This design was run with a modified .lib file in place of the original IHP SG13G2 PDK's. Gate delays, capacitances and power were changed (see the excerpt below), so these are not the results of the original IHP SG13G2. The PDK's .lef, .gds and wire RC files are unchanged.

--- config.mk ---
export PLATFORM = ihp-sg13g2
export DESIGN_NAME = mem_access_sched
export DESIGN_NICKNAME = d
export VERILOG_FILES = /design/src/rtl/mem_access_sched.sv
export SDC_FILE = /design/constraint.sdc
export NUM_CORES = 1
export LEC_CHECK = 0
export ABC_CLOCK_PERIOD_IN_PS = 1140
export BUFFER_PORTS_ARGS = -buffer_cell sg13g2_buf_2
export CAP_MARGIN = 5
export CORE_AREA = 17 17 80 83
export CTS_BUF_LIST = sg13g2_buf_8
export DETAILED_ROUTE_END_ITERATION = 7
export DIE_AREA = 0 0 97 100
export LIB_FILES = /design/modified/sg13g2_stdcell_typ_1p20V_25C.lib
export PLACE_DENSITY = 0.75
export SYNTH_ARGS = -nofsm -noshare
export SYNTH_HDL_FRONTEND = slang
export SYNTH_SLANG_ARGS = --single-unit
--- constraint.sdc ---
create_clock -name clk -period 1.14 [get_ports clk]
set_clock_uncertainty 0.1 [all_clocks]
set_input_delay 0.228 -clock clk [delete_from_list [all_inputs] [get_ports clk]]
set_output_delay 0.228 -clock clk [all_outputs]
set_load 0.1 [all_outputs]
--- src/rtl/mem_access_sched.sv ---
// Memory-access scheduler: arbitrates IF and OP requests onto the shared
// MAR/memory/MBR path and sequences MAR load, read wait, MBR load, dest strobe.
//
// state | meaning
// IDLE  | waiting for a request; round-robin pick on a tie
// ADDR  | mar_out stable, latency counter loaded
// READ  | mem_rd high for MEM_LAT cycles
// LOAD  | mbr_ld high, MBR captures memory data
// DEST  | C7/op_done or ir_ld/if_done strobe for the owner
module mem_access_sched #(
    parameter int MEM_LAT = 2,
    parameter int ADDR_W  = 8
) (
    input  logic              clk,
    input  logic              rst_n,
    input  logic              if_req,
    input  logic [ADDR_W-1:0] if_addr,
    input  logic              op_req,
    input  logic [ADDR_W-1:0] op_addr,
    output logic              if_done,
    output logic              op_done,
    output logic [ADDR_W-1:0] mar_out,
    output logic              mem_rd,
    output logic              mbr_ld,
    output logic              C7,
    output logic              ir_ld,
    output logic              busy,
    output logic              grant
);

    typedef enum logic [2:0] {
        S_IDLE,
        S_ADDR,
        S_READ,
        S_LOAD,
        S_DEST
    } state_t;

    localparam logic [3:0] LAT_M1 = 4'(MEM_LAT - 1);

    state_t            state_q, state_d;
    logic [3:0]        cnt_q, cnt_d;
    logic [ADDR_W-1:0] mar_q, mar_d;
    logic              grant_q, grant_d;
    logic              last_op_q, last_op_d;
    logic              pick_op;

    always_ff @(posedge clk or negedge rst_n) begin
        if (!rst_n) begin
            state_q   <= S_IDLE;
            cnt_q     <= '0;
            mar_q     <= '0;
            grant_q   <= 1'b0;
            last_op_q <= 1'b1;
        end else begin
            state_q   <= state_d;
            cnt_q     <= cnt_d;
            mar_q     <= mar_d;
            grant_q   <= grant_d;
            last_op_q <= last_op_d;
        end
    end

    // OP wins only when IF is absent, or on a tie when IF was served last.
    assign pick_op = op_req & (~if_req | ~last_op_q);

    always_comb begin
        state_d   = state_q;
        cnt_d     = cnt_q;
        mar_d     = mar_q;
        grant_d   = grant_q;
        last_op_d = last_op_q;
        case (state_q)
            S_IDLE: begin
                if (if_req || op_req) begin
                    grant_d = pick_op;
                    mar_d   = pick_op ? op_addr : if_addr;
                    state_d = S_ADDR;
                end
            end
            S_ADDR: begin
                cnt_d   = LAT_M1;
                state_d = S_READ;
            end
            S_READ: begin
                if (cnt_q == 4'd0) begin
                    state_d = S_LOAD;
                end else begin
                    cnt_d = cnt_q - 4'd1;
                end
            end
            S_LOAD: begin
                state_d = S_DEST;
            end
            S_DEST: begin
                last_op_d = grant_q;
                state_d   = S_IDLE;
            end
            default: begin
                state_d = S_IDLE;
            end
        endcase
    end

    assign mar_out = mar_q;
    assign grant   = grant_q;
    assign busy    = (state_q != S_IDLE);
    assign mem_rd  = (state_q == S_READ);
    assign mbr_ld  = (state_q == S_LOAD);
    assign C7      = (state_q == S_DEST) &  grant_q;
    assign op_done = (state_q == S_DEST) &  grant_q;
    assign ir_ld   = (state_q == S_DEST) & ~grant_q;
    assign if_done = (state_q == S_DEST) & ~grant_q;

endmodule

--- ihp-sg13g2_excerpts/config.mk ---
# Excerpt of ihp-sg13g2/config.mk
# A value set with ?= is a default, which the design's own settings replace.
export DONT_USE_CELLS += \
sg13g2_lgcp_1 \
sg13g2_sighold \
sg13g2_slgcp_1 \
sg13g2_dfrbp_2
export IO_PLACER_V ?= Metal2
export IO_PLACER_H ?= Metal3
export MIN_ROUTING_LAYER    ?= Metal2
export MAX_ROUTING_LAYER    ?= Metal5
--- ihp-sg13g2_excerpts/tech.lef ---
# Excerpt of ihp-sg13g2/lef/sg13g2_tech.lef
LAYER Metal2
  TYPE ROUTING ;
  DIRECTION VERTICAL ;
  PITCH 0.48 ;
  WIDTH 0.20 ;
END Metal2
LAYER Metal3
  TYPE ROUTING ;
  DIRECTION HORIZONTAL ;
  PITCH 0.42 ;
  WIDTH 0.20 ;
END Metal3
LAYER Metal4
  TYPE ROUTING ;
  DIRECTION VERTICAL ;
  PITCH 0.48 ;
  WIDTH 0.20 ;
END Metal4
LAYER Metal5
  TYPE ROUTING ;
  DIRECTION HORIZONTAL ;
  PITCH 0.42 ;
  WIDTH 0.20 ;
END Metal5
# Excerpt of ihp-sg13g2/lef/sg13g2_stdcell.lef
SITE CoreSite
  CLASS CORE ;
  SIZE 0.48 BY 3.78 ;
END CoreSite
--- ihp-sg13g2_excerpts/setRC.tcl ---
# Excerpt of ihp-sg13g2/setRC.tcl
# kohm/um and pF/um, for estimates until the routed wires are extracted.
set_layer_rc -layer Metal2 -resistance 2.53519E-03 -capacitance 1.69121E-04
set_layer_rc -layer Metal3 -resistance 1.54329E-03 -capacitance 1.82832E-04
set_layer_rc -layer Metal4 -resistance 6.31424E-04 -capacitance 1.66454E-04
set_layer_rc -layer Metal5 -resistance 6.84051E-04 -capacitance 8.57431E-05
set_wire_rc -signal -resistance 2.07259E-03 -capacitance 1.73072E-04
set_wire_rc -clock -resistance 2.48603E-03 -capacitance 1.44812E-04
--- ihp-sg13g2_excerpts/modified/cells.lib ---
/* Modified .lib (not the original IHP SG13G2 values) */
/* An excerpt, not the whole library; the values are the modified ones that the flow read. Cells:
   for some kinds of gate, the type with the most total area after synthesis of the first run. Some
   cells of the worst setup path after layout of the first run are included. Some of that path's
   arcs have their delay table, with only the index points near the path's slews and loads. The
   other tables are samples, cut to their first index points. Other cells, attributes and tables are
   omitted. */
/* /design/modified/sg13g2_stdcell_typ_1p20V_25C.lib (modified) */
library (sg13g2_stdcell_typ_1p20V_25C) {
  delay_model : table_lookup;
  capacitive_load_unit (1,pf);
  leakage_power_unit : "1pW";
  time_unit : "1ns";
  voltage_unit : "1V";
  input_threshold_pct_fall : 50;
  input_threshold_pct_rise : 50;
  nom_voltage : 1.2;
  output_threshold_pct_fall : 50;
  output_threshold_pct_rise : 50;
  slew_lower_threshold_pct_fall : 20;
  slew_lower_threshold_pct_rise : 20;
  slew_upper_threshold_pct_fall : 80;
  slew_upper_threshold_pct_rise : 80;
  power_lut_template (POWER_7x7ds1) {
    variable_1 : input_transition_time;
    variable_2 : total_output_net_capacitance;
  }
  lu_table_template (TIMING_DELAY_7x7ds1) {
    variable_1 : input_net_transition;
    variable_2 : total_output_net_capacitance;
  }
  power_lut_template (passive_POWER_7x1ds1) {
    variable_1 : input_transition_time;
  }
  cell (sg13g2_a221oi_1) {
    area : 14.5152;
    cell_leakage_power : 317.291;
    pin (Y) {
      direction : "output";
      function : "!((A1*A2)+(B1*B2)+C1)";
      timing () {
        related_pin : "A1";
        timing_sense : negative_unate;
        timing_type : combinational;
        cell_rise (TIMING_DELAY_7x7ds1) {
          index_1 ("0.0186, 0.0966, 0.174");
          index_2 ("0.001, 0.0234, 0.039");
          values ( \
            "0.111062, 0.319644, 0.462718", \
            "0.140542, 0.351312, 0.494742", \
            "0.161003, 0.375183, 0.518917" \
          );
        }
      }
      internal_power () {
        related_pin : "C1";
        rise_power (POWER_7x7ds1) {
          index_1 ("0.0186, 0.0966");
          index_2 ("0.001, 0.0234, 0.039");
          values ( \
            "0.004477, 0.00485237, 0.00485362", \
            "0.00430488, 0.00456528, 0.00460683" \
          );
        }
      }
    }
    pin (A1) {
      direction : "input";
      capacitance : 0.00213592;
      rise_capacitance : 0.0021177;
      fall_capacitance : 0.00215413;
    }
    pin (A2) {
      direction : "input";
      capacitance : 0.00216178;
      rise_capacitance : 0.00219655;
      fall_capacitance : 0.00212702;
    }
    pin (B1) {
      direction : "input";
      capacitance : 0.00210566;
      rise_capacitance : 0.00209967;
      fall_capacitance : 0.00211165;
    }
    pin (B2) {
      direction : "input";
      capacitance : 0.00217482;
      rise_capacitance : 0.00222138;
      fall_capacitance : 0.00212828;
    }
    pin (C1) {
      direction : "input";
      capacitance : 0.00205625;
      rise_capacitance : 0.00211203;
      fall_capacitance : 0.00200047;
    }
  }
  cell (sg13g2_and3_1) {
    area : 12.7008;
    cell_leakage_power : 190.661;
    pin (X) {
      direction : "output";
      function : "(A*B*C)";
      timing () {
        related_pin : "A";
        timing_sense : positive_unate;
        timing_type : combinational;
        cell_rise (TIMING_DELAY_7x7ds1) {
          index_1 ("0.0186, 0.0966");
          index_2 ("0.001, 0.0234");
          values ( \
            "0.0952944, 0.175438", \
            "0.129002, 0.209687" \
          );
        }
      }
    }
    pin (A) {
      direction : "input";
      capacitance : 0.00248501;
      rise_capacitance : 0.00247803;
      fall_capacitance : 0.00249197;
    }
    pin (B) {
      direction : "input";
      capacitance : 0.00246412;
      rise_capacitance : 0.0025054;
      fall_capacitance : 0.00242284;
    }
    pin (C) {
      direction : "input";
      capacitance : 0.00247203;
      rise_capacitance : 0.00252508;
      fall_capacitance : 0.00241898;
    }
  }
  cell (sg13g2_buf_16) {
    area : 45.36;
    pin (X) {
      direction : "output";
      function : "A";
      timing () {
        related_pin : "A";
        timing_sense : positive_unate;
        timing_type : combinational;
        cell_rise (TIMING_DELAY_7x7ds1) {
          index_1 ("0.174, 0.3294");
          index_2 ("0.001, 0.3744");
          values ( \
            "0.146352, 0.242058", \
            "0.19038, 0.291364" \
          );
        }
      }
    }
    pin (A) {
      direction : "input";
      capacitance : 0.0163679;
      rise_capacitance : 0.0166424;
      fall_capacitance : 0.0160934;
    }
  }
  cell (sg13g2_buf_4) {
    area : 14.5152;
    cell_leakage_power : 509.405;
    pin (X) {
      direction : "output";
      function : "A";
    }
    pin (A) {
      direction : "input";
      capacitance : 0.00355406;
      rise_capacitance : 0.00370483;
      fall_capacitance : 0.00340331;
    }
  }
  cell (sg13g2_dfrbpq_1) {
    area : 48.9888;
    cell_leakage_power : 949.56;
    pin (Q) {
      direction : "output";
      function : "IQ";
    }
    pin (CLK) {
      direction : "input";
      capacitance : 0.0026312;
      rise_capacitance : 0.00282088;
      fall_capacitance : 0.00240989;
      internal_power () {
        rise_power (passive_POWER_7x1ds1) {
          index_1 ("0.0186, 0.0966, 0.174");
          values ( \
            "0.0131457, 0.012686, 0.0127174" \
          );
        }
      }
    }
    pin (D) {
      direction : "input";
      capacitance : 0.00134864;
      rise_capacitance : 0.00133905;
      fall_capacitance : 0.00135823;
    }
    pin (RESET_B) {
      direction : "input";
      capacitance : 0.00483233;
      rise_capacitance : 0.00484176;
      fall_capacitance : 0.00482446;
    }
    ff (IQ,IQN) {
      clear : "RESET_B'";
      clocked_on : "CLK";
      next_state : "D";
    }
  }
  cell (sg13g2_dfrbpq_2) {
    area : 50.8032;
    pin (Q) {
      direction : "output";
      function : "IQ";
      timing () {
        related_pin : "CLK";
        timing_sense : non_unate;
        timing_type : rising_edge;
        cell_fall (TIMING_DELAY_7x7ds1) {
          index_1 ("0.0186, 0.0966, 0.174");
          index_2 ("0.001, 0.0468");
          values ( \
            "0.18014, 0.247503", \
            "0.220723, 0.288008", \
            "0.248063, 0.315343" \
          );
        }
      }
    }
    pin (CLK) {
      direction : "input";
      capacitance : 0.00264011;
      rise_capacitance : 0.00283012;
      fall_capacitance : 0.00241842;
    }
    pin (D) {
      direction : "input";
      capacitance : 0.00135212;
      rise_capacitance : 0.00134266;
      fall_capacitance : 0.00136158;
    }
    pin (RESET_B) {
      direction : "input";
      capacitance : 0.00487418;
      rise_capacitance : 0.00488403;
      fall_capacitance : 0.00486599;
    }
    ff (IQ,IQN) {
      clear : "RESET_B'";
      clocked_on : "CLK";
      next_state : "D";
    }
  }
  cell (sg13g2_inv_1) {
    area : 5.4432;
    cell_leakage_power : 91.3546;
    pin (Y) {
      direction : "output";
      function : "!(A)";
      timing () {
        related_pin : "A";
        timing_sense : negative_unate;
        timing_type : combinational;
        cell_rise (TIMING_DELAY_7x7ds1) {
          index_1 ("0.0186, 0.0966, 0.174");
          index_2 ("0.001, 0.0234");
          values ( \
            "0.0168631, 0.0696155", \
            "0.0326634, 0.104451", \
            "0.0405566, 0.132045" \
          );
        }
      }
      internal_power () {
        related_pin : "A";
        rise_power (POWER_7x7ds1) {
          index_1 ("0.0186, 0.0966, 0.174");
          index_2 ("0.001, 0.0234");
          values ( \
            "0.00127543, 0.00164013", \
            "0.00127505, 0.00143711", \
            "0.00142918, 0.00139033" \
          );
        }
      }
    }
    pin (A) {
      direction : "input";
      capacitance : 0.00209324;
      rise_capacitance : 0.00213102;
      fall_capacitance : 0.00205547;
    }
  }
  cell (sg13g2_nand2_2) {
    area : 10.8864;
    pin (Y) {
      direction : "output";
      function : "!(A*B)";
      timing () {
        related_pin : "A";
        timing_sense : negative_unate;
        timing_type : combinational;
        cell_fall (TIMING_DELAY_7x7ds1) {
          index_1 ("0.0186, 0.0966");
          index_2 ("0.001, 0.0468");
          values ( \
            "0.0302573, 0.140051", \
            "0.053044, 0.185175" \
          );
        }
      }
    }
    pin (A) {
      direction : "input";
      capacitance : 0.00492063;
      rise_capacitance : 0.00500211;
      fall_capacitance : 0.00483915;
    }
    pin (B) {
      direction : "input";
      capacitance : 0.00502755;
      rise_capacitance : 0.00523803;
      fall_capacitance : 0.00481708;
    }
  }
  cell (sg13g2_nand4_1) {
    area : 10.8864;
    cell_leakage_power : 113.549;
    pin (Y) {
      direction : "output";
      function : "!(A*B*C*D)";
    }
    pin (A) {
      direction : "input";
      capacitance : 0.00252651;
      rise_capacitance : 0.00255417;
      fall_capacitance : 0.00249883;
    }
    pin (B) {
      direction : "input";
      capacitance : 0.0026491;
      rise_capacitance : 0.00273414;
      fall_capacitance : 0.00256405;
    }
    pin (C) {
      direction : "input";
      capacitance : 0.00266558;
      rise_capacitance : 0.00276181;
      fall_capacitance : 0.00256935;
    }
    pin (D) {
      direction : "input";
      capacitance : 0.00263942;
      rise_capacitance : 0.00274672;
      fall_capacitance : 0.00253213;
    }
  }
  cell (sg13g2_nor2_1) {
    area : 7.2576;
    cell_leakage_power : 88.7281;
    pin (Y) {
      direction : "output";
      function : "!(A+B)";
    }
    pin (A) {
      direction : "input";
      capacitance : 0.00301027;
      rise_capacitance : 0.00298206;
      fall_capacitance : 0.00303849;
    }
    pin (B) {
      direction : "input";
      capacitance : 0.00288987;
      rise_capacitance : 0.00296284;
      fall_capacitance : 0.00281689;
    }
  }
  cell (sg13g2_nor2_2) {
    area : 10.8864;
    pin (Y) {
      direction : "output";
      function : "!(A+B)";
      timing () {
        related_pin : "A";
        timing_sense : negative_unate;
        timing_type : combinational;
        cell_rise (TIMING_DELAY_7x7ds1) {
          index_1 ("0.0186, 0.0966");
          index_2 ("0.001, 0.0234, 0.039");
          values ( \
            "0.044122, 0.118947, 0.169747", \
            "0.0702555, 0.153326, 0.205017" \
          );
        }
      }
    }
    pin (A) {
      direction : "input";
      capacitance : 0.00574529;
      rise_capacitance : 0.00570002;
      fall_capacitance : 0.00579055;
    }
    pin (B) {
      direction : "input";
      capacitance : 0.00554828;
      rise_capacitance : 0.00569361;
      fall_capacitance : 0.00540293;
    }
  }
  cell (sg13g2_o21ai_1) {
    area : 9.072;
    cell_leakage_power : 148.169;
    pin (Y) {
      direction : "output";
      function : "!((A1+A2)*B1)";
      timing () {
        related_pin : "A1";
        timing_sense : negative_unate;
        timing_type : combinational;
        cell_rise (TIMING_DELAY_7x7ds1) {
          index_1 ("0.0186, 0.0966, 0.174");
          index_2 ("0.001, 0.0234, 0.039");
          values ( \
            "0.0735256, 0.24599, 0.364082", \
            "0.104883, 0.281635, 0.400039", \
            "0.125272, 0.312142, 0.430979" \
          );
        }
      }
    }
    pin (A1) {
      direction : "input";
      capacitance : 0.00266352;
      rise_capacitance : 0.0027367;
      fall_capacitance : 0.00259035;
    }
    pin (A2) {
      direction : "input";
      capacitance : 0.00263907;
      rise_capacitance : 0.00278676;
      fall_capacitance : 0.00249139;
    }
    pin (B1) {
      direction : "input";
      capacitance : 0.00253561;
      rise_capacitance : 0.0026067;
      fall_capacitance : 0.00246452;
    }
  }
  cell (sg13g2_or2_1) {
    area : 9.072;
    cell_leakage_power : 197.619;
    pin (X) {
      direction : "output";
      function : "(A+B)";
      timing () {
        related_pin : "A";
        timing_sense : positive_unate;
        timing_type : combinational;
        cell_rise (TIMING_DELAY_7x7ds1) {
          index_1 ("0.0186, 0.0966, 0.174");
          index_2 ("0.001, 0.0234, 0.039");
          values ( \
            "0.0377657, 0.0819685, 0.111069", \
            "0.0626654, 0.107219, 0.136354", \
            "0.078723, 0.123859, 0.152967" \
          );
        }
      }
    }
    pin (A) {
      direction : "input";
      capacitance : 0.00234531;
      rise_capacitance : 0.00233634;
      fall_capacitance : 0.00235428;
    }
    pin (B) {
      direction : "input";
      capacitance : 0.00218226;
      rise_capacitance : 0.00223151;
      fall_capacitance : 0.00213301;
    }
  }
  cell (sg13g2_xnor2_1) {
    area : 14.5152;
    cell_leakage_power : 340.842;
    pin (Y) {
      direction : "output";
      function : "!(A^B)";
      timing () {
        related_pin : "A";
        timing_sense : non_unate;
        timing_type : combinational;
        cell_rise (TIMING_DELAY_7x7ds1) {
          index_1 ("0.0186, 0.0966, 0.174");
          index_2 ("0.001, 0.0234");
          values ( \
            "0.0429729, 0.147268", \
            "0.0647309, 0.172681", \
            "0.0782473, 0.19463" \
          );
        }
      }
    }
    pin (A) {
      direction : "input";
      capacitance : 0.00432878;
      rise_capacitance : 0.00435433;
      fall_capacitance : 0.00430322;
    }
    pin (B) {
      direction : "input";
      capacitance : 0.003918;
      rise_capacitance : 0.0039344;
      fall_capacitance : 0.0039016;
    }
  }
}
(results with the modified .lib)
The excerpt's cells in the synthesized netlist of the first run
{"cell": "dfrbpq_1", "n": 17, "total_area_um2": 832.8}
{"cell": "inv_1", "n": 22, "total_area_um2": 119.8}
{"cell": "a221oi_1", "n": 8, "total_area_um2": 116.1}
{"cell": "nand4_1", "n": 4, "total_area_um2": 43.5}
{"cell": "and3_1", "n": 3, "total_area_um2": 38.1}
{"cell": "o21ai_1", "n": 4, "total_area_um2": 36.3}
{"cell": "or2_1", "n": 4, "total_area_um2": 36.3}
{"cell": "buf_4", "n": 2, "total_area_um2": 29.0}
{"cell": "nor2_1", "n": 4, "total_area_um2": 29.0}
{"cell": "xnor2_1", "n": 1, "total_area_um2": 14.5}
{"cell": "other types (13)", "n": 31, "total_area_um2": 303.0}
{"cell": "all cells", "n": 100, "total_area_um2": 1598.4}

Cell delays on the worst setup path of the routed design of the first run
Extracted parasitics: loads include the wires, and delays are computed at the effective capacitance, not at the whole load.
{"block": "layout_path_start", "path_type": "register -> output", "launch_clock_arrival_ns": 0.1715}
{"cell": "dfrbpq_2", "pins": "CLK to Q", "edge_in_out": "rise to fall", "input_wire_delay_ns": 0.0000, "in_slew_ns": 0.0312, "fanout": 3, "output_load_pF": 0.0162, "arc_delay_ns": 0.2089}
{"cell": "nor2_2", "pins": "A to Y", "edge_in_out": "fall to rise", "input_wire_delay_ns": 0.0003, "in_slew_ns": 0.0407, "fanout": 2, "output_load_pF": 0.0118, "arc_delay_ns": 0.0888}
{"cell": "nand2_2", "pins": "A to Y", "edge_in_out": "rise to fall", "input_wire_delay_ns": 0.0001, "in_slew_ns": 0.0746, "fanout": 2, "output_load_pF": 0.0121, "arc_delay_ns": 0.0770}
{"cell": "nor2_2", "pins": "A to Y", "edge_in_out": "fall to rise", "input_wire_delay_ns": 0.0001, "in_slew_ns": 0.0599, "fanout": 2, "output_load_pF": 0.0381, "arc_delay_ns": 0.1852}
{"cell": "buf_16", "pins": "A to X", "edge_in_out": "rise to rise", "input_wire_delay_ns": 0.0005, "in_slew_ns": 0.1910, "fanout": 1, "output_load_pF": 0.1054, "arc_delay_ns": 0.1770}
{"block": "layout_capture", "t_arrival_ns": 0.9120, "t_required_ns": 0.8120, "setup_slack_ns": -0.1000}

(results with the modified .lib)
==> out/metrics.yaml, run 1 <==
timing:
  worst_pin_slew_ps: 275
  slew_viol_final: 0
  drv_fanout: 0
  fmax_mhz: 806
  max_slew_margin_pct: 89.0
  min_period_over_period_pct: 109
  layout_setup_ws_ps: -100
  timing_hold_violations_final: 0
  setup_viol: 7
  period_minus_slack_ps: 1240
  grt_setup_unrepaired: "yes"
power_and_ir_drop:
  ir_drop_v: 0.0136
  power_mw: 3.50
  p_leak_nw: 135
  p_per_area_mw_per_mm2: 1510
drt:
  wl_um: 3600
  ant_nets: 0
  first_pass_iters: 4
  num_vias: 832
  wl_per_cell_um: 24.0
  wl_metal2_um: 2210
  wl_metal3_um: 1350
  drc: 0
  drtIter0Drc: 56
  viasPerCell: 5.55
  wl_metal4_um: 39
floorplanning:
  ioPinCount: 36
  die_y_um: 100
  die_w_um: 97
  core.rowCount: 16
  tapCellCount: 0
  die-area_mm2: 0.00970
  start_util_pct: 42.4
  core_mm2: 0.00377
worst_hold_path:
  hp-class: "input pin to flip-flop"
  hold_depth: 3
clocking:
  cts_root_buffer: "buf_8"
  cts_buffers: 5
  clk_latency_ps: 170
  cts_buffer_depth: 2
  clock_sinks: 17
  tritoncts: "built"
  cts_max_level: 2
  clkSlewWorstSetupHoldPaths_ps: 30
  ctsHoldBuffers: 0
worst_setup_path:
  cp_num_cells: 4
  reg2reg_depth: 5
  crit_fanout: 3
  path_common_cell: "nor2_2"
  crit_path_cell_trace: "nor2_2 > nand2_2 > nor2_2 > buf_16"
  path_class: "flip-flop to primary output"
  crit_required_ps: 810
  worst_path_max_delay_cell: "dfrbpq_2"
  slowest_delay_ps: 210
  critPathBufInv: 1
  end_kind: "primary output"
  crit_arrival_ps: 910
  crit_path_start_kind: "flip-flop"
  cpLargestDelayFamily: "simple AND/OR/NAND/NOR gates"
finish:
  final_common_cell: "buf_2"
  final_cell_mix: "buf_2, inv_1, dfrbpq_1"
  final_nets: 169
  area_delta_synth_final_pct: 45.2
  instances_no_fill: 150
  fin_util_pct: 61.5
  drive_above_1_share_pct: 39.3
  diodes: 0
synthesis:
  syn_nets: 120
  syn-cell-area_mm2: 0.00160
  synth_seq_cells: 17
  yosysWarnings: 1
  syn_avg_cell_area_um2: 16.0
  synthCells: 100
  synth.distinct_cells: 23
  yosysSeqAreaShare_pct: 52.1
status:
  run_status: "finished with violations"
  violations: "negative setup slack"
placed_design:
  numPortBuffers: 35
  dp_hpwl_um: 2810
  post-place-ws_ps: 11.8
  globalplace.congestion: 0.513
  dp.cells: 138
global_routing:
  antenna_found_initial: 0
  grt_pass1_vias: 841
  grt_pass1_wl_um: 5410
  grt_use_total_pct: 5.33
  gr-total-overflow: 0
  grt_max_degree: 9
run:
  max_cap_viol_count: 0
-- report_power, final --
group | switching, mW | internal (mW)
Combinational | 1.16 | 0.484
Sequential | 0.0996 | 1.35
Clock | 0.159 | 0.245
-- repair_timing --
action / CTS / global route
hold endpoints to repair: 0 / 0
endpoints found under the setup margin: 7 / 15
resized for setup: 14 / 4
pin swaps: 4 / 5
setup buffers: 2 / 2
-- synth_stat cells --
library cell	instances	area (um2)
nor2_1	4	29.0
buf_4	2	29.0
o21ai_1	4	36.3
nor2b_2	1	12.7
or2_1	4	36.3
a22oi_1	1	10.8
a221oi_1	8	116
or3_1	1	12.7
and2_1	3	27.2
xnor2_1	1	14.5
and3_1	3	38.1
a21oi_1	11	99.8
nand2b_1	1	9.07
inv_1	22	120
nand3_1	4	36.3
nor2b_1	1	9.07
nand2_1	3	21.8
buf_1	2	14.5
dfrbpq_1	17	833
nand4_1	4	43.5
buf_8	1	23.6
buf_2	1	9.07
nor3_2	1	16.3
-- metal layers --
layer   GRT usage [%]  vias up  share of wire [%]
Metal5              0        -                  0
Metal3           7.41       18                 38
Metal4              0        0                1.1
Metal1              -      447                  -
Metal2           15.1      367                 61
-- final cells by class --
cell class              count  area, um2
multi-input cells          55        584
repair buffers             48        639
inverters                  22        123
clock buffers               5        118
flip-flops and latches     17        840
fillers                   193       1450
clock inverters             3       16.3
-- state kept, by name (all words and copies together) (netlist names) --
name,cells
cnt_q,4
grant,1
last_op_q,1
mar_out,8
state_q,3
-- per-stage QoR --
step	TNS [ps]	area (um2)	hold slack (ps)
floorplan	-408	1670	156
global placement	0	2060	167
detailed placement	0	2060	176
CTS	-256	2270	132
global route	-1070	2320	132
finish	-355	2320	136
-- final timing paths --
| path | slack, ps | endpoint | from |
|---|---|---|---|
| max in group asynchronous | 420 | mar_out[0] | rst_n |
| max reg2reg | 10 | mar_out[4] | state_q[0] |
| min in group asynchronous | 160 | cnt_q[3] | rst_n |
| max | -100 | if_done | state_q[1] |
| min reg2reg | 180 | cnt_q[3] | cnt_q[3] |
| min | 140 | mar_out[3] | op_addr[3] |
-- tightest hold or removal path, cell delays in order --
cell,delay [ps]
buf_2,70
inv_1,20
a221oi_1,50
-- logic make-up after synthesis --
logic type | after synthesis | share of synthesized area [%]
xor gates and xnor gates | 1 | 0.908
and+or+nand+nor | 30 | 18.3
buffers and inverters | 28 | 12.3
AOI/OAI and AO/OA | 24 | 16.5
DFF | 17 | 52.1
(Power assumes the default switching activity.)
==> run 2: changes to the inputs <==
--- a/config.mk
+++ b/config.mk
@@ -14,6 +14,7 @@
 export DIE_AREA = 0 0 97 100
 export LIB_FILES = /design/modified/sg13g2_stdcell_typ_1p20V_25C.lib
 export PLACE_DENSITY = 0.75
+export SKIP_CTS_REPAIR_TIMING = 1
 export SYNTH_ARGS = -nofsm -noshare
 export SYNTH_HDL_FRONTEND = slang
 export SYNTH_SLANG_ARGS = --single-unit
(results with the modified .lib)
==> run 2 against run 1 <==
The flow still finishes with violations (negative setup slack). Routed wire length down 0.64%. Power down 0.55%. Worst hold slack worse by 0.90 ps. Critical endpoint unchanged. Largest cell class unchanged.
==> out/metrics.yaml, run 2 (synthesis results as in run 1) <==
clocking:
  tritoncts: "built"  # unchanged
  clock_sinks: 17  # unchanged
  cts_max_level: 2  # unchanged
  cts_root_buffer: "buf_8"  # unchanged
  clkSlewWorstSetupHoldPaths_ps: 30  # about the same
  cts_buffers: 5  # unchanged
  clk_latency_ps: 170  # about the same
  cts_buffer_depth: 2  # unchanged
worst_setup_path:
  crit_path_start_kind: "flip-flop"  # unchanged
  crit_required_ps: 810  # about the same
  reg2reg_depth: 5  # unchanged
  reg2reg_from: "state_q[0]"  # unchanged
  path_class: "flip-flop to primary output"  # unchanged
  crit_arrival_ps: 900  # was 910 ps
  r2r-end: "mar_out[4]"  # unchanged
  crit_fanout: 4  # was 3
  end_kind: "primary output"  # unchanged
  rrSetupSlack_ps: 30  # was 10 ps
power_and_ir_drop:
  p_leak_nw: 134  # was 135 nW
  ir_drop_v: 0.00977  # was 0.0136 V
  p_per_area_mw_per_mm2: 1510  # about the same
  power_mw: 3.48  # was 3.50 mW
floorplanning:
  die_w_um: 97  # unchanged
  core.rowCount: 16  # unchanged
  ioPinCount: 36  # unchanged
  die-area_mm2: 0.00970  # unchanged
  tapCellCount: 0  # unchanged
  core_mm2: 0.00377  # unchanged
  start_util_pct: 42.4  # unchanged
  die_y_um: 100  # unchanged
drt:
  drtIter0Drc: 76  # was 56
  wl_um: 3570  # was 3600 um
  ant_nets: 0  # unchanged
  drc: 0  # unchanged
  num_vias: 832  # unchanged
  first_pass_iters: 6  # was 4
  viasPerCell: 5.58  # was 5.55
  wl_per_cell_um: 24.0  # about the same
placed_design:
  dp.cells: 138  # unchanged
  globalplace.congestion: 0.513  # unchanged
  dp_hpwl_um: 2810  # unchanged
  numPortBuffers: 35  # unchanged
  placed_area_mm2: 0.00206  # unchanged
global_routing:
  gr-total-overflow: 0  # unchanged
  antenna_found_initial: 0  # unchanged
  grt_pass1_wl_um: 5270  # was 5410 um
  grt_pass1_vias: 820  # was 841
  grt_use_total_pct: 5.19  # was 5.33%
  grt_max_degree: 9  # unchanged
finish:
  fin_util_pct: 61.1  # was 61.5%
  drive_above_1_share_pct: 40.3  # was 39.3%
  final_area_mm2: 0.00230  # was 0.00232 mm2
  area_delta_synth_final_pct: 44.2  # was 45.2%
  final_cell_mix: "buf_2, inv_1, dfrbpq_1"  # unchanged
  largest_reg_flops: 8  # unchanged
  n_fill_cell: 196  # was 193
  diodes: 0  # unchanged
  final_nets: 168  # was 169
  instances_no_fill: 149  # was 150
  final_common_cell: "buf_2"  # unchanged
status:
  violations: "negative setup slack"  # unchanged
  run_status: "finished with violations"  # unchanged
run:
  max_cap_viol_count: 0  # unchanged
timing:
  timing_hold_violations_final: 0  # unchanged
  period_minus_slack_ps: 1230  # was 1240 ps
  grt_setup_unrepaired: "yes"  # unchanged
  layout_setup_ws_ps: -89.8  # was -100 ps
  slew_viol_final: 0  # unchanged
  fmax_mhz: 813  # was 806 MHz
  worst_pin_slew_ps: 275  # about the same
  min_period_over_period_pct: 108  # was 109%
  max_slew_margin_pct: 89.0  # unchanged
  setup_viol: 3  # was 7
  drv_fanout: 0  # unchanged
worst_hold_path:
  hp-class: "input pin to flip-flop"  # unchanged
  worstHoldEndpoint: "mar_out[3]"  # unchanged
  hold_depth: 3  # unchanged
  hold_start: "op_addr[3]"  # unchanged
[run 2: per-layer routing]
metal | global-route usage, % | vias to the layer above | routed length [um]
Metal5 | 0 | - | 0
Metal4 | 0 | 0 | 47
Metal3 | 7.41 | 22 | 1380
Metal2 | 14.4 | 367 | 2150
Metal1 | - | 443 | -
[run 2: worst max path at each step]
stage	slack [ps]	cells past startpoint	to	startpoint
CTS	-180	4	ir_ld	state_q[1]
global placement	60	4	if_done	state_q[1]
detailed placement	10	4	mar_out[6]	state_q[2]
floorplan	-260	2	ir_ld	grant
global route	-140	4	ir_ld	state_q[1]
finish	-90	4	if_done	state_q[1]
[run 2: area by class of cell]
type,count,area (um2),share of cell area (%)
multi-input combinational,55,590,25.6
sequential,17,840,36.5
clock buffer,5,118,5.12
clock inverter,3,16.3,0.709
inverter,22,123,5.35
timing repair buffer,47,617,26.8
[run 2: critical path, stage by stage (launching register included)]
cell and delay (ps):
dfrbpq_2 210, nor2_2 80, nand2_2 80, nor2_2 180
buf_16 180
[run 2: where the power goes]
group / internal [mW] / total, mW / switching [mW]
sequential: 1.35 / 1.46 / 0.104
combinational: 0.467 / 1.61 / 1.15
clock: 0.245 / 0.406 / 0.161
total: 2.07 / 3.48 / 1.41
[run 2: per-stage QoR]
step	hold slack (ps)	setup slack [ps]	TNS [ps]
6_report	135	-89.8	-183
5_1_grt	132	-138	-762
4_1_cts	132	-184	-869
3_5_place_dp	176	11.8	0
3_3_place_gp	167	59.1	0
2_1_floorplan	156	-260	-408
==> run 3: changes to the inputs <==
--- a/config.mk
+++ b/config.mk
@@ -8,10 +8,10 @@
 export ABC_CLOCK_PERIOD_IN_PS = 1140
 export BUFFER_PORTS_ARGS = -buffer_cell sg13g2_buf_2
 export CAP_MARGIN = 5
-export CORE_AREA = 17 17 80 83
+export CORE_AREA = 30 30 93 96
 export CTS_BUF_LIST = sg13g2_buf_8
 export DETAILED_ROUTE_END_ITERATION = 7
-export DIE_AREA = 0 0 97 100
+export DIE_AREA = 0 0 123 126
 export LIB_FILES = /design/modified/sg13g2_stdcell_typ_1p20V_25C.lib
 export PLACE_DENSITY = 0.75
 export SKIP_CTS_REPAIR_TIMING = 1
(results with the modified .lib)
==> run 3 against run 2 <==
Sequential cell count is the same. Register-to-register slack lost 20 ps. Worst hold slack is essentially flat. Clock power shrank 1%. The run still ends with negative setup slack unresolved. Combinational power grew 3%. Largest cell class unchanged. Critical endpoint is now ir_ld.
==> out/metrics.yaml, run 3 (synthesis results as in run 1) <==
power_and_ir_drop:
  p_per_area_mw_per_mm2: 1510  # about the same
  ir_drop_v: 0.0140  # was 0.00977 V
  p_leak_nw: 148  # was 134 nW
placed_design:
  placed_area_mm2: 0.00207  # was 0.00206 mm2
  globalplace.congestion: 0.557  # was 0.513
  dp_hpwl_um: 3290  # was 2810 um
  numPortBuffers: 35  # unchanged
timing:
  fmax_mhz: 801  # was 813 MHz
  min_period_over_period_pct: 109  # was 108%
  grt_setup_unrepaired: "yes"  # unchanged
  slew_viol_final: 0  # unchanged
  setup_viol: 7  # was 3
  period_minus_slack_ps: 1250  # was 1230 ps
  setup-tns-final_ps: -489  # was -183 ps
  max_slew_margin_pct: 88.9  # was 89.0%
  timing_hold_violations_final: 0  # unchanged
  layout_setup_ws_ps: -108  # was -89.8 ps
  worst_pin_slew_ps: 278  # was 275 ps
  drv_fanout: 0  # unchanged
worst_hold_path:
  hp-class: "input pin to flip-flop"  # unchanged
finish:
  diodes: 0  # unchanged
  final_common_cell: "buf_2"  # unchanged
  final_area_mm2: 0.00233  # was 0.00230 mm2
  area_delta_synth_final_pct: 45.7  # was 44.2%
  final_nets: 169  # was 168
  largest_reg_flops: 8  # unchanged
  final_cell_mix: "buf_2, inv_1, dfrbpq_1"  # unchanged
  n_fill_cell: 213  # was 196
  drive_above_1_share_pct: 42.0  # was 40.3%
global_routing:
  grtUsagemetal2_pct: 9.47  # was 14.4%
  grt_pass1_wl_um: 5820  # was 5270 um
  antenna_found_initial: 0  # unchanged
  grt_max_degree: 9  # unchanged
  use_metal4_pct: 0  # unchanged
  grt.busiest_layer: "Metal2"  # unchanged
  grt_use_total_pct: 3.49  # was 5.19%
  gr-total-overflow: 0  # unchanged
  gr-usage-metal3_pct: 5.07  # was 7.41%
  grt_pass1_vias: 901  # was 820
worst_setup_path:
  crit_fanout: 4  # unchanged
  path_common_cell: "nor2_2"  # unchanged
  critPathBufInv: 1  # unchanged
  worst_path_max_delay_cell: "dfrbpq_2"  # unchanged
  cpLargestDelayFamily: "simple AND/OR/NAND/NOR gates"  # unchanged
  path_class: "flip-flop to primary output"  # unchanged
  crit_path_start_kind: "flip-flop"  # unchanged
  crit_required_ps: 810  # about the same
  crit_arrival_ps: 920  # was 900 ps
  end_kind: "primary output"  # unchanged
  crit_path_cell_trace: "nor2_2 > nand2_2 > nor2_2 > buf_16"  # unchanged
  slowest_delay_ps: 220  # was 210 ps
clocking:
  tritoncts: "built"  # unchanged
  clk_latency_ps: 170  # about the same
  clock_sinks: 17  # unchanged
  cts_buffer_depth: 2  # unchanged
  cts_buffers: 5  # unchanged
  cts_max_level: 2  # unchanged
  cts_root_buffer: "buf_8"  # unchanged
  clkSlewWorstSetupHoldPaths_ps: 30  # about the same
run:
  max_cap_viol_count: 0  # unchanged
drt:
  ant_nets: 0  # unchanged
  wl_um: 4010  # was 3570 um
  num_vias: 835  # was 832
  drc: 0  # unchanged
  drtIter0Drc: 35  # was 76
  first_pass_iters: 4  # was 6
  viasPerCell: 5.57  # was 5.58
  wl_per_cell_um: 26.8  # was 24.0 um
floorplanning:
  die_w_um: 123  # was 97 um
  die-area_mm2: 0.0155  # was 0.00970 mm2
  core.rowCount: 17  # was 16
  ioPinCount: 36  # unchanged
  tapCellCount: 0  # unchanged
  start_util_pct: 39.9  # was 42.4%
  core_mm2: 0.00401  # was 0.00377 mm2
  die_y_um: 126  # was 100 um
status:
  run_status: "finished with violations"  # unchanged
  violations: "negative setup slack"  # unchanged
## run 3: changes by cell type in the layout (fill, tap and decap cells not counted), sizes merged
cell	before	now
buf	52	53
## run 3: worst paths after layout
kind                            start          to  slack [ps]  cells past startpoint
max reg2reg                state_q[0]  mar_out[5]          10                      5
min in group asynchronous       rst_n    cnt_q[0]         210                      1
max in group asynchronous       rst_n   last_op_q         470                      2
max                        state_q[1]       ir_ld        -110                      4
min                        op_addr[4]  mar_out[4]         140                      3
min reg2reg                  cnt_q[3]    cnt_q[3]         180                      2
## run 3: metal layers
layer	routed length, um	vias up
Metal2	2450	378
Metal1	-	449
Metal3	1530	8
Metal5	0	-
Metal4	39	0
## run 3: power by group
group / switching (mW) / internal (mW) / total [mW]
clock: 0.157 / 0.245 / 0.402
combinational: 1.17 / 0.484 / 1.66
sequential: 0.111 / 1.36 / 1.47
total: 1.44 / 2.08 / 3.52
## run 3: final cells by class
cell class / count / area [um2] / area share [%]
inverters: 22 / 122 / 5.22
repair buffers: 48 / 633 / 27.2
multi-input cells: 55 / 601 / 25.8
clock inverters: 3 / 16.3 / 0.701
flip-flops and latches: 17 / 840 / 36.1
clock buffers: 5 / 118 / 5.06
## run 3: metrics by stage
step	util, %	std cells	hold slack (ps)	setup WS (ps)	total power, mW
3_3_place_gp	51.5	138	172	70.7	2.97
3_5_place_dp	51.5	138	172	24.4	3.00
4_1_cts	54.9	146	132	-157	3.41
5_1_grt	58.1	150	130	-154	3.67
2_1_floorplan	-	100	156	-260	2.61
6_report	58.1	150	136	-108	3.52
## run 3: worst register-to-register path, stage by stage (launching register included)
cell      delay, ps
dfrbpq_2        220
buf_4           100
nor3_2          160
and3_1          210
buf_2           130
a221oi_1         80
